<file path="config.mk">
export PLATFORM = asap7
export DESIGN_NAME = fetch_unit
export DESIGN_NICKNAME = d
export VERILOG_FILES = /design/src/rtl/fetch_unit.sv
export SDC_FILE = /design/constraint.sdc
export NUM_CORES = 1
export LEC_CHECK = 0
export BUFFER_PORTS_ARGS = -buffer_cell BUFx2_ASAP7_75t_R
export CORE_MARGIN = 3
export CORE_UTILIZATION = 47
export CORNER = WC
export CTS_CLUSTER_DIAMETER = 20
export CTS_CLUSTER_SIZE = 10
export DETAILED_ROUTE_END_ITERATION = 10
export GPL_ROUTABILITY_DRIVEN = 0
export PLACE_DENSITY = 0.67
export SLEW_MARGIN = 20
export SYNTH_ARGS = -nofsm -noshare
export SYNTH_HDL_FRONTEND = slang
export SYNTH_SLANG_ARGS = --single-unit
</file>
<file path="constraint.sdc">
# times in ps, capacitances in fF
create_clock -name clk -period 1295 [get_ports clk]
set_input_delay 64.75 -clock clk [delete_from_list [all_inputs] [get_ports clk]]
set_output_delay 64.75 -clock clk [all_outputs]
set_load 3 [all_outputs]
</file>
<file path="src/rtl/fetch_unit.sv">
// Instruction fetch stage: drives the instruction memory and fills the IF/ID register.
// Handles load-use holds (buffered fetch), branch redirects, and draining of abandoned requests.
module fetch_unit #(
  parameter logic [31:0] RESET_PC = 32'h0000_0000
) (
  input  logic        clk,
  input  logic        rst,
  input  logic        stall,
  input  logic        remain_pc,
  input  logic        branch,
  input  logic [31:0] branch_target,
  output logic        imem_req,
  output logic [31:0] imem_addr,
  input  logic        imem_ready,
  input  logic [31:0] imem_rdata,
  output logic [31:0] id_inst,
  output logic [31:0] id_pc4,
  output logic        id_valid
);

  typedef enum logic [1:0] {
    FETCH = 2'd0,
    HOLD  = 2'd1,
    DRAIN = 2'd2
  } state_t;

  state_t      state;
  state_t      state_nxt;

  logic [31:0] pc;
  logic [31:0] pc_nxt;
  logic [31:0] pc_inc;
  logic [31:0] drain_addr;
  logic [31:0] drain_addr_nxt;
  logic [31:0] buf_inst;
  logic [31:0] buf_inst_nxt;
  logic [31:0] buf_pc4;
  logic [31:0] buf_pc4_nxt;
  logic [31:0] id_inst_nxt;
  logic [31:0] id_pc4_nxt;
  logic        id_valid_nxt;

  logic        hold;
  logic        redir;

  // Decode-side controls only mean something while IF/ID holds a real instruction.
  assign hold   = id_valid & stall & remain_pc;
  assign redir  = id_valid & branch & ~hold;
  assign pc_inc = pc + 32'd4;

  always_comb begin
    state_nxt      = state;
    pc_nxt         = pc;
    drain_addr_nxt = drain_addr;
    buf_inst_nxt   = buf_inst;
    buf_pc4_nxt    = buf_pc4;
    id_inst_nxt    = id_inst;
    id_pc4_nxt     = id_pc4;
    id_valid_nxt   = id_valid;
    imem_req       = 1'b0;
    imem_addr      = pc;

    case (state)
      FETCH: begin
        imem_req = ~rst;
        if (imem_ready) begin
          if (hold) begin
            buf_inst_nxt = imem_rdata;
            buf_pc4_nxt  = pc_inc;
            pc_nxt       = pc_inc;
            state_nxt    = HOLD;
          end else if (redir) begin
            pc_nxt       = branch_target;
            id_valid_nxt = 1'b0;
          end else begin
            id_inst_nxt  = imem_rdata;
            id_pc4_nxt   = pc_inc;
            id_valid_nxt = 1'b1;
            pc_nxt       = pc_inc;
          end
        end else if (redir) begin
          // The outstanding request at pc must still complete before the redirect target is issued.
          drain_addr_nxt = pc;
          pc_nxt         = branch_target;
          id_valid_nxt   = 1'b0;
          state_nxt      = DRAIN;
        end else if (!hold) begin
          id_valid_nxt = 1'b0;
        end
      end

      HOLD: begin
        if (!hold) begin
          state_nxt = FETCH;
          if (redir) begin
            pc_nxt       = branch_target;
            id_valid_nxt = 1'b0;
          end else begin
            id_inst_nxt  = buf_inst;
            id_pc4_nxt   = buf_pc4;
            id_valid_nxt = 1'b1;
          end
        end
      end

      DRAIN: begin
        imem_req  = ~rst;
        imem_addr = drain_addr;
        if (imem_ready) begin
          state_nxt = FETCH;
        end
      end

      default: begin
        state_nxt = FETCH;
      end
    endcase
  end

  always_ff @(posedge clk) begin
    if (rst) begin
      state <= FETCH;
    end else begin
      state <= state_nxt;
    end
  end

  always_ff @(posedge clk) begin
    if (rst) begin
      pc         <= RESET_PC;
      drain_addr <= 32'd0;
      buf_inst   <= 32'd0;
      buf_pc4    <= 32'd0;
      id_inst    <= 32'd0;
      id_pc4     <= 32'd0;
      id_valid   <= 1'b0;
    end else begin
      pc         <= pc_nxt;
      drain_addr <= drain_addr_nxt;
      buf_inst   <= buf_inst_nxt;
      buf_pc4    <= buf_pc4_nxt;
      id_inst    <= id_inst_nxt;
      id_pc4     <= id_pc4_nxt;
      id_valid   <= id_valid_nxt;
    end
  end

endmodule

</file>
# [Yosys cells after proc, flatten, opt, wreduce, memory -nomap -nowiden]
# Index checks and enable logic that the tools add are counted.
[word_totals] elab_cells=68 reg_bits=195
[classes] addsub=1 reduce_logical=9 eq_ne=11 bitwise_logic=7 n_mux=32
[ops] operator="$mux W32" n=16
[ops] operator="$pmux W32 S2" n=3
[ops] operator="$add A32 B3 Y32 const B" n=1
[ops] operator="$ne A2 B2 Y1 const B" n=6
[ops] operator="$mux W2" n=5
[ops] operator="$mux W1" n=6
[ops] operator="$ne A3 B3 Y1 const B" n=2
[ops] operator="$pmux W2 S3" n=1
[ops] operator="$reduce_and A3 Y1" n=2
[ops] operator="$reduce_and A6 Y1" n=1
[ops] operator="$and A1 B1 Y1" n=4
[ops] operator="$ne A4 B4 Y1 const B" n=1
[ops] operator="$reduce_and A2 Y1" n=2
[ops] operator="$reduce_and A4 Y1" n=1
[ops] operator="$not A1 Y1" n=3
[ops] operator="$eq A2 B1 Y1 const B" n=1
[ops] operator="$eq A2 B2 Y1 const B" n=1
[ops] operator="$logic_not A2 Y1" n=1
[ops] operator="$pmux W1 S2" n=1
[ops] operator="$reduce_bool A2 Y1" n=1
[ops] operator="$reduce_or A2 Y1" n=1

# [Longest topological paths before layout]
# Gate-level depths: netlist of the first run.
[depth] word_depth=8 ltp_mapped=10

# [Worst setup path before layout of the first run]
# OpenSTA, ideal clock, no wires.
[synth_timing] kind="register -> register" startpoint="reg pc[4]" endpoint="reg buf_pc4[30]" arrival_ps=510.8 setup_time_ps=8.2 slack_ps=775.9 synth_period_minus_slack_ps=519.1 path_stages_with_launch=10 cell_sequence="DFFHQNx1 > OR5x1 > BUFx3 > OR4x1 > BUFx6f > OR4x1 > BUFx6f > OA21x2 > AO32x1 > BUFx3"
[synth_via] elab_chain_len=1
[synth_rtl] item="start: declaration" line_no="30" rtl="logic [31:0] pc;"
[synth_rtl] item="start signal: assignment" line_no="138" rtl="pc <= pc_nxt;"
[synth_rtl] item="$add A32 B3 Y32" line_no="49" rtl="assign pc_inc = pc + 32'd4;"
[synth_rtl] item="end signal: assignment" line_no="141" rtl="buf_pc4 <= buf_pc4_nxt;"
[synth_rtl] item="end: declaration" line_no="37" rtl="logic [31:0] buf_pc4;"
# No other way between the ends.
# A chain may end at the register's enable or synchronous reset.

# [Worst setup path in the final report of the first run]
[layout_timing] startpoint="reg state[1]" endpoint="out imem_addr[30]"
[layout_via] elab_chain_len=2
[layout_rtl] item="start: declaration" line_no="27" rtl="state_t state;"
[layout_rtl] item="start signal: assignment" line_no="124" rtl="state <= state_nxt;"
[layout_rtl] item="$eq A2 B2 Y1" line_no="63" rtl="case (state)"
[layout_rtl] item="$mux W32" line_no="63"
[layout_rtl] item="end: declaration" line_no="13" rtl="output logic [31:0] imem_addr,"
# No other way between the ends.

==> flow_metrics.env, run 1 <==
export IMPL_hpwl_um=2689
export IMPL_crit_required_ps=1230
export IMPL_fin_crit_sh=0.6245
export IMPL_synth_area_per_cell_um2=0.1276
export IMPL_grt_max_degree=84
export IMPL_yosysSeqAreaShare=0.3703
export IMPL_antenna_left=0
export IMPL_port_buffers=167
export IMPL_die_y_um=24.07
export IMPL_start_kind="register"
export IMPL_vias_per_cell=7.924
export IMPL_drc=0
export IMPL_clk_pin_slew_worst_paths_ps=28
export IMPL_critPathLaunch="state[1]$_SDFFE_PP0P_"
export IMPL_synth_area_um2=153.5
export IMPL_hold_buffers=45
export IMPL_synth_warnings=1
export IMPL_relSlewSlack=0.2189
export IMPL_grt_m3_usage=0.1415
export IMPL_postRouteWirelength_um=3870
export IMPL_r2r_start="state[1]$_SDFFE_PP0P_"
export IMPL_use_m4=0.04133
export IMPL_synthDistinctLibCells=32
export IMPL_syn_nets=1273
export IMPL_setup_viol=0
export IMPL_synth_simple_gate_area_frac=0.1729
export IMPL_synth_seq_cells=195
export IMPL_worst_pin_slew_ps=249.9
export IMPL_synthCells=1203
export IMPL_cts_made_buffers=17
export IMPL_vdd_drop_max_mv=0.9289
export IMPL_synth_compound_area_frac=0.3123
export IMPL_drt_pass1_iter_count=4
export IMPL_reg2reg_depth=7
export IMPL_insertion_delay_ps=130
export IMPL_status="completed"
export IMPL_ys_top_cells_by_area="DFFHQNx1, OA211x2, BUFx2"
export IMPL_report_final_slew_viol_count=0
export IMPL_period_needed_ps=808.8
export IMPL_n_antenna_cell=0
export IMPL_row_count=66
export IMPL_drv_cap=0
export IMPL_synth_fa_ha_area_frac=0
export IMPL_fmax_ghz=1.236
export IMPL_wl_per_cell_um=2.782
export IMPL_leakage_uw=2.051
export IMPL_dp_slack_ps=531.1
export IMPL_start_util=0.4777
export IMPL_fillCellCount=1664
export IMPL_seq_area_um2=56.88
export IMPL_grt_pass1_vias=9687
export IMPL_crit_arrival_ps=744
export IMPL_gr_max_usage_layer="M2"
export IMPL_final_hold_violation_count=0
export IMPL_clockBufferDepth=2
export IMPL_fin_nets=1316
export IMPL_core_area_um2=321.4
export IMPL_cts_root_buf="BUFx4"
export IMPL_tritoncts="done"
export IMPL_grt_pass1_wl_um=5766
export IMPL_gr_usage_m2=0.1791
export IMPL_cts_resized=0
export IMPL_overflow=0
export IMPL_drive_above_1_share=0.4003
export IMPL_vias=11020
export IMPL_postCtsSetupBuffers=0
export IMPL_area_growth_pct=7.634
export IMPL_synthXorXnorAreaFrac=0.01149
export IMPL_synth_top_area_frac=0.3703
export IMPL_reg2reg_to="drain_addr[11]$_SDFFE_PP0P_"
export IMPL_min_path_type="in2reg"
export IMPL_cp_end_kind="output port"
export IMPL_num_io_pins=168
export IMPL_r2r_slack_ps=520
export IMPL_grt_usage=0.07757
export IMPL_multi_input_area_um2=76.27
export IMPL_p_per_area_nw_per_um2=2087
export IMPL_die_x_um=24.07
export IMPL_synth_comb_area_leader="compound AO/OA/AOI/OAI gates"
export IMPL_h_tree_depth=4
export IMPL_drt_iter0_markers=353
export IMPL_synth_top_cell_by_area="DFFHQNx1"
export IMPL_crit_fanout=24
export IMPL_path_class="reg2out"
export IMPL_die_area_um2=579.6
export IMPL_endpoint="imem_addr[30]"
export IMPL_cts_sinks=195
export IMPL_tns_ps=0
export IMPL_clock_skew_final_ps=9.578
export IMPL_fin_ws_ps=486.2
export IMPL_rsz0062_at_grt="false"
cell usage in the layout (no fill, tap or decap), types with 4 or more instances in the layout:
cell	count
AND2x2	11
AND3x1	51
AO21x1	29
AO221x1	14
AO22x1	6
AO32x1	8
AOI211x1	48
AOI21x1	42
AOI221x1	14
BUFx10	22
BUFx2	228
DFFHQNx1	194
INVx1	109
NAND2x1	135
NOR2x1	26
OA211x2	159
OA21x2	37
OAI21x1	19
OR2x2	14
OR3x1	30
OR4x1	18
OR5x1	4
XNOR2x2	10
where the power goes:
group          switching (uW)  internal (uW)
logic                    31.2           27.3
registers                7.10            151
clock network            52.7           73.8
cells in the mapped netlist, drive strengths merged:
library cell,n
AOI21,42
NOR2,26
OR3,30
AOI221,14
XOR2,1
AOI22,2
BUF,209
NOR3,3
AO31,1
OR2,14
AND4,3
OAI21,19
XNOR2,10
AND2,11
NAND2,135
AOI211,48
OA31,2
OR5,4
OA21,37
AND3,52
OR4,18
OA211,159
DFFHQN,195
INV,111
AO21,29
AO221,14
AO32,8
AO22,6
state kept, by name (all words and copies together), names as in the netlist:
register and count:
buf_inst 32, state 2, buf_pc4 32, id_inst 32
drain_addr 32, id_valid 1, id_pc4 32, pc 32
per-stage QoR:
stage / std cells / area (um^2) / utilization / hold slack, ps / total power, uW
after global placement: 1310 / 155.5 / 0.4838 / 85.12 / 221.1
final: 1391 / 165.3 / 0.5142 / 6.065 / 344.9
after detailed placement: 1310 / 155.5 / 0.4838 / 84.60 / 221.5
after floorplan: 1203 / 153.5 / - / 81.96 / 208.3
after CTS: 1387 / 165.0 / 0.5133 / 0.04736 / 347.0
after global routing: 1391 / 165.3 / 0.5142 / 0.2261 / 354.5
critical path, cell delays in order (launching register included):
cell and delay (ps):
DFFHQNx1 165, INVx2 96, NAND2x1 111, BUFx2 137, AOI21x1 42, BUFx2 48
kinds of logic after synthesis:
group,count (synthesis)
xor gates and xnor gates,11
AOI/OAI and AO/OA,381
DFF,195
and+or+nand+nor,296
buffers and inverters,320
cell type report:
cell class | count | share of cell area
repair buffers | 233 | 0.1038
flip-flops and latches | 195 | 0.3442
well taps | 132 | 0.02329
multi-input cells | 688 | 0.4615
clock inverters | 5 | 0.003000
clock buffers | 27 | 0.03449
inverters | 111 | 0.02973
how the worst min path moves through the flow:
| stage | depth (start not counted) | slack [ps] | end | startpoint |
|---|---|---|---|---|
| finish | 4 | 6 | pc[27]$_SDFFE_PP0P_ | branch_target[27] |
| global route | 4 | 0.2 | pc[21]$_SDFFE_PP0P_ | branch_target[21] |
| CTS | 4 | 0.05 | pc[6]$_SDFFE_PP0P_ | branch_target[6] |
| detailed placement | 1 | 85 | id_inst[31]$_SDFFE_PP0P_ | id_inst[31]$_SDFFE_PP0P_ |
| global placement | 1 | 85 | id_inst[2]$_SDFFE_PP0P_ | id_inst[2]$_SDFFE_PP0P_ |
| floorplan | 2 | 82 | pc[27]$_SDFFE_PP0P_ | branch_target[27] |
routing by layer:
layer | share of wire | wire (um)
M4 | 0.13 | 497
M7 | 0 | 0
M3 | 0.44 | 1717
M5 | 0.030 | 115
M6 | 0 | 0
M2 | 0.40 | 1541
No activity file was read; power rests on OpenSTA's default activity.
==> run 2, diff against run 1 <==
- PLACE_DENSITY: 0.67 -> 0.7
- clock period: 1295 -> 710 ps (I/O delays scaled with it)
==> run 2 against run 1 <==
Compared with the run above:
- final cell count up 7.3%
- utilization up 2.7 points
- worst setup slack worse by 400 ps
- cell area up 5.2%
- sequential power up 82%
- clock power up 72%
- critical endpoint is now imem_addr[11]
==> flow_metrics.env, run 2 (same netlist as run 1, synthesis figures left out) <==
export IMPL_status="completed"
export IMPL_leakage_uw=2.180
export IMPL_antenna_left=0
export IMPL_start_util=0.4777
export IMPL_seq_area_um2=56.88
export IMPL_grt_max_degree=79
export IMPL_min_path_type="in2reg"
export IMPL_clk_pin_slew_worst_paths_ps=28
export IMPL_cp_end_kind="output port"
export IMPL_drive_above_1_share=0.4453
export IMPL_grt_usage=0.07804
export IMPL_row_count=66
export IMPL_grt_pass1_vias=10080
export IMPL_post_route_util=0.5410
export IMPL_overflow=0
export IMPL_clock_skew_final_ps=10.20
export IMPL_vias_per_cell=7.782
export IMPL_port_buffers=167
export IMPL_design_area_um2=173.9
export IMPL_period_needed_ps=618.9
export IMPL_n_antenna_cell=0
export IMPL_hpwl_um=2760
export IMPL_path_class="reg2out"
export IMPL_report_final_slew_viol_count=0
export IMPL_crit_chain="INVx2, BUFx2, AND3x1, AOI21x1, BUFx2"
export IMPL_crit_required_ps=675
export IMPL_fin_cells=1493
export IMPL_worst_pin_slew_ps=251.1
export IMPL_post_dp_cell_area_um2=156.7
export IMPL_relSlewSlack=0.2154
export IMPL_tns_ps=0
export IMPL_tritoncts="done"
export IMPL_num_io_pins=168
export IMPL_cts_root_buf="BUFx4"
export IMPL_drc=0
export IMPL_cts_made_buffers=17
export IMPL_vias=11620
export IMPL_drt_iter0_markers=325
export IMPL_p_per_area_nw_per_um2=3580
export IMPL_area_growth_pct=13.25
export IMPL_postRouteWirelength_um=3955
export IMPL_rsz0062_at_grt="false"
export IMPL_cpMaxStageDelayCell="BUFx2"
export IMPL_wl_per_cell_um=2.649
export IMPL_fin_crit_sh=0.8716
export IMPL_crit_fanout=37
export IMPL_reg2reg_depth=8
export IMPL_fillCellCount=1596
export IMPL_start_kind="register"
export IMPL_crit_arrival_ps=583
export IMPL_cts_sinks=195
export IMPL_die_x_um=24.07
export IMPL_mostFrequentLayoutCell="BUFx2"
export IMPL_cts_resized=0
export IMPL_vdd_drop_max_mv=1.728
export IMPL_slowest_delay_ps=128
export IMPL_drv_cap=0
export IMPL_grt_pass1_wl_um=5855
export IMPL_h_tree_depth=4
export IMPL_layout_common_cells="BUFx2, DFFHQNx1, OA211x2, NAND2x1, INVx1"
export IMPL_setup_viol=0
export IMPL_insertion_delay_ps=129
export IMPL_clockBufferDepth=2
export IMPL_multi_input_area_um2=76.27
export IMPL_p_total_uw=622.4
export IMPL_dp_cells=1322
export IMPL_die_area_um2=579.6
export IMPL_holdPathStages=5
export IMPL_core_area_um2=321.4
export IMPL_fin_nets=1419
export IMPL_drt_pass1_iter_count=4
export IMPL_final_hold_violation_count=0
export IMPL_fmax_ghz=1.616
export IMPL_worst_path_most_repeated_cell="BUFx2"
export IMPL_die_y_um=24.07
-- run 2: cell types whose count changed in the layout (fill, tap and decap cells not counted) --
cell | previous run | this run
INVx3 | 1 | 3
CKINVDCx5p33 | 0 | 2
INVx5 | 3 | 1
BUFx2 | 228 | 325
BUFx6f | 1 | 4
BUFx10 | 22 | 16
BUFx5 | 1 | 4
BUFx16f | 0 | 2
BUFx24 | 2 | 4
BUFx4f | 2 | 1
-- run 2: layout make-up --
type,count,area share
multi-input combinational,688,0.4386
sequential,195,0.3271
timing repair buffer,336,0.1488
clock buffer,24,0.02884
inverter,111,0.02826
tap,132,0.02214
clock inverter,7,0.006205
-- run 2: through the flow --
stage	setup WS, ps	hold slack [ps]
6_report	91.13	3.840
2_1_floorplan	190.9	52.71
5_1_grt	69.67	0.2967
3_5_place_dp	151.5	84.85
3_3_place_gp	155.6	85.05
4_1_cts	96.28	0.2017
-- run 2: final timing paths --
kind | startpoint | end | slack, ps
worst max-delay path | state[1]$_SDFFE_PP0P_ | imem_addr[11] | 91
worst min register to register | id_inst[25]$_SDFFE_PP0P_ | id_inst[25]$_SDFFE_PP0P_ | 85
worst min-delay path | branch_target[16] | pc[16]$_SDFFE_PP0P_ | 4
worst max register to register | state[1]$_SDFFE_PP0P_ | buf_inst[3]$_SDFFE_PP0P_ | 135
-- run 2: critical path, delay by kind of cell (launching register included) --
family                 cells  cell delay (ps)
AO/OA/AOI/OAI              1               18
buffers and inverters      3              220
flip-flops                 1              127
AND/OR/NAND/NOR            1               78
-- run 2: metal layers --
metal,track usage,wire length (um),part of all wire,vias up
M7,0,0,0,-
M6,0,0,0,0
M5,0.01712,118,0.030,0
M4,0.03553,526,0.13,98
M3,0.1416,1735,0.44,812
M2,0.1866,1574,0.40,6307
M1,-,-,-,4401
-- run 2: report_power, final --
part / leakage [uW] / switching (uW) / internal (uW) / total, uW
Combinational: 1.55 / 59.7 / 55.5 / 117
Sequential: 0.518 / 12.8 / 275 / 288
Clock: 0.115 / 97.0 / 120 / 218
Total: 2.18 / 169 / 451 / 622
-- run 2: what timing repair did --
action                    CTS  global route
hold buffers              115            22
hold endpoints to repair  105            22
setup buffers               0             0
==> run 3, diff against run 2 <==
- CAP_MARGIN: unset -> 20
- CTS_BUF_LIST: unset -> BUFx16f_ASAP7_75t_R
- CTS_CLUSTER_SIZE: 10 -> unset
==> run 3 against run 2 <==
Compared with the run above:
- critical path depth unchanged
- clock-buffer cell count down 4
- routed wire length is 2.6% lower
- sequential power about the same
- global-route usage fell by 0.17 points
- fmax grew 7.8%
- critical endpoint is now imem_addr[2]
- largest cell class unchanged
==> flow_metrics.env, run 3 (same netlist as run 1, synthesis figures left out) <==
export IMPL_status="completed"
export IMPL_grt_pass1_vias=9509
export IMPL_overflow=0
export IMPL_fin_nets=1292
export IMPL_period_needed_ps=574.0
export IMPL_fillCellCount=1649
export IMPL_num_io_pins=168
export IMPL_cts_resized=0
export IMPL_die_area_um2=579.6
export IMPL_drc=0
export IMPL_row_count=66
export IMPL_p_per_area_nw_per_um2=3958
export IMPL_port_buffers=167
export IMPL_crit_fanout=37
export IMPL_clk_pin_slew_worst_paths_ps=20
export IMPL_layout_common_cells="DFFHQNx1, BUFx2, OA211x2, NAND2x1, INVx1"
export IMPL_cts_made_buffers=17
export IMPL_reg2reg_to="id_inst[18]$_SDFFE_PP0P_"
export IMPL_drt_iter0_markers=265
export IMPL_grt_usage=0.07634
export IMPL_r2r_slack_ps=138
export IMPL_final_hold_violation_count=0
export IMPL_clock_skew_final_ps=9.556
export IMPL_die_y_um=24.07
export IMPL_core_area_um2=321.4
export IMPL_r2r_start="state[0]$_SDFFE_PP0P_"
export IMPL_crit_arrival_ps=538
export IMPL_cp_end_kind="output port"
export IMPL_cts_sinks=195
export IMPL_min_path_type="in2reg"
export IMPL_drv_cap=0
export IMPL_clockBufferDepth=2
export IMPL_start_kind="register"
export IMPL_report_final_slew_viol_count=0
export IMPL_path_class="reg2out"
export IMPL_fmax_ghz=1.742
export IMPL_insertion_delay_ps=86
export IMPL_start_util=0.4777
export IMPL_leakage_uw=2.110
export IMPL_vias=11050
export IMPL_hpwl_um=2760
export IMPL_die_x_um=24.07
export IMPL_tritoncts="done"
export IMPL_antenna_left=0
export IMPL_wl_per_cell_um=2.819
export IMPL_worst_pin_slew_ps=238.6
export IMPL_reg2reg_depth=7
export IMPL_crit_required_ps=675
export IMPL_n_antenna_cell=0
export IMPL_drive_above_1_share=0.3857
export IMPL_drt_pass1_iter_count=4
export IMPL_setup_viol=0
export IMPL_grt_max_degree=79
export IMPL_post_dp_cell_area_um2=156.7
export IMPL_vdd_drop_max_mv=2.334
export IMPL_postRouteWirelength_um=3851
export IMPL_area_growth_pct=8.536
export IMPL_min_to="buf_inst[21]$_SDFFE_PP0P_"
export IMPL_relSlewSlack=0.2545
export IMPL_tns_ps=0
export IMPL_holdPathStages=2
export IMPL_cts_root_buf="BUFx16f"
export IMPL_rsz0062_at_grt="false"
export IMPL_vias_per_cell=8.091
export IMPL_hp_start="imem_rdata[21]"
export IMPL_grt_pass1_wl_um=5696
export IMPL_fin_crit_sh=0.8084
export IMPL_design_area_um2=166.6
export IMPL_h_tree_depth=4
export IMPL_mostFrequentLayoutCell="DFFHQNx1"
run 3: cell types whose count changed in the layout (fill, tap and decap cells not counted), sizes merged:
cell	before	now
INV	116	120
BUF	360	229
run 3: power breakdown:
group / total (uW) / internal, uW / switching, uW
Combinational: 107 / 49.1 / 56.8
Sequential: 290 / 276 / 12.8
Clock: 263 / 156 / 107
run 3: critical path, cell delays in order, from the launching register on:
cell	delay, ps
DFFHQNx1	124
INVx2	47
BUFx2	123
AND3x1	78
AOI21x1	18
BUFx2	45
run 3: final cells by class:
type | instances | area [um^2] | share of cell area
well taps | 132 | 3.849 | 0.02310
flip-flops and latches | 195 | 56.88 | 0.3413
clock buffers | 20 | 6.415 | 0.03850
multi-input cells | 688 | 76.27 | 0.4577
inverters | 111 | 4.913 | 0.02948
clock inverters | 11 | 1.268 | 0.007612
repair buffers | 209 | 17.06 | 0.1024
run 3: through the flow:
stage	setup WS (ps)	power [uW]	hold WS (ps)	utilization	std cells
after global placement	155.6	402.5	85.05	0.4876	1322
after floorplan	190.9	378.3	52.71	-	1203
final	136.0	659.5	5.726	0.5185	1366
after CTS	140.5	662.0	1.315	0.5127	1358
after detailed placement	151.5	403.1	84.85	0.4876	1322
after global routing	114.6	676.4	0.6144	0.5185	1366
run 3: worst max path at each step:
| stage | from | endpoint | slack, ps | cells after the start |
|---|---|---|---|---|
| global route | state[1]$_SDFFE_PP0P_ | imem_addr[2] | 115 | 5 |
| global placement | pc[2]$_SDFFE_PP0P_ | id_pc4[27]$_SDFFE_PP0P_ | 156 | 6 |
| finish | state[1]$_SDFFE_PP0P_ | imem_addr[2] | 136 | 5 |
| CTS | state[1]$_SDFFE_PP0P_ | imem_addr[27] | 140 | 5 |
| floorplan | pc[4]$_SDFFE_PP0P_ | buf_pc4[30]$_SDFFE_PP0P_ | 191 | 9 |
| detailed placement | pc[2]$_SDFFE_PP0P_ | id_pc4[27]$_SDFFE_PP0P_ | 151 | 6 |
run 3: timing repair:
item                      CTS  global route
hold endpoints to repair    5             3
hold buffers                5             3
setup buffers               0             0
run 3: metal layers:
layer	part of all wire	routed length [um]	global-route usage	vias up
M7	0	0	0	-
M6	0	0	0	0
M5	0.030	115	0.01699	0
M4	0.13	500	0.03777	85
M3	0.43	1668	0.1346	715
M2	0.41	1567	0.1842	6105
M1	-	-	-	4147
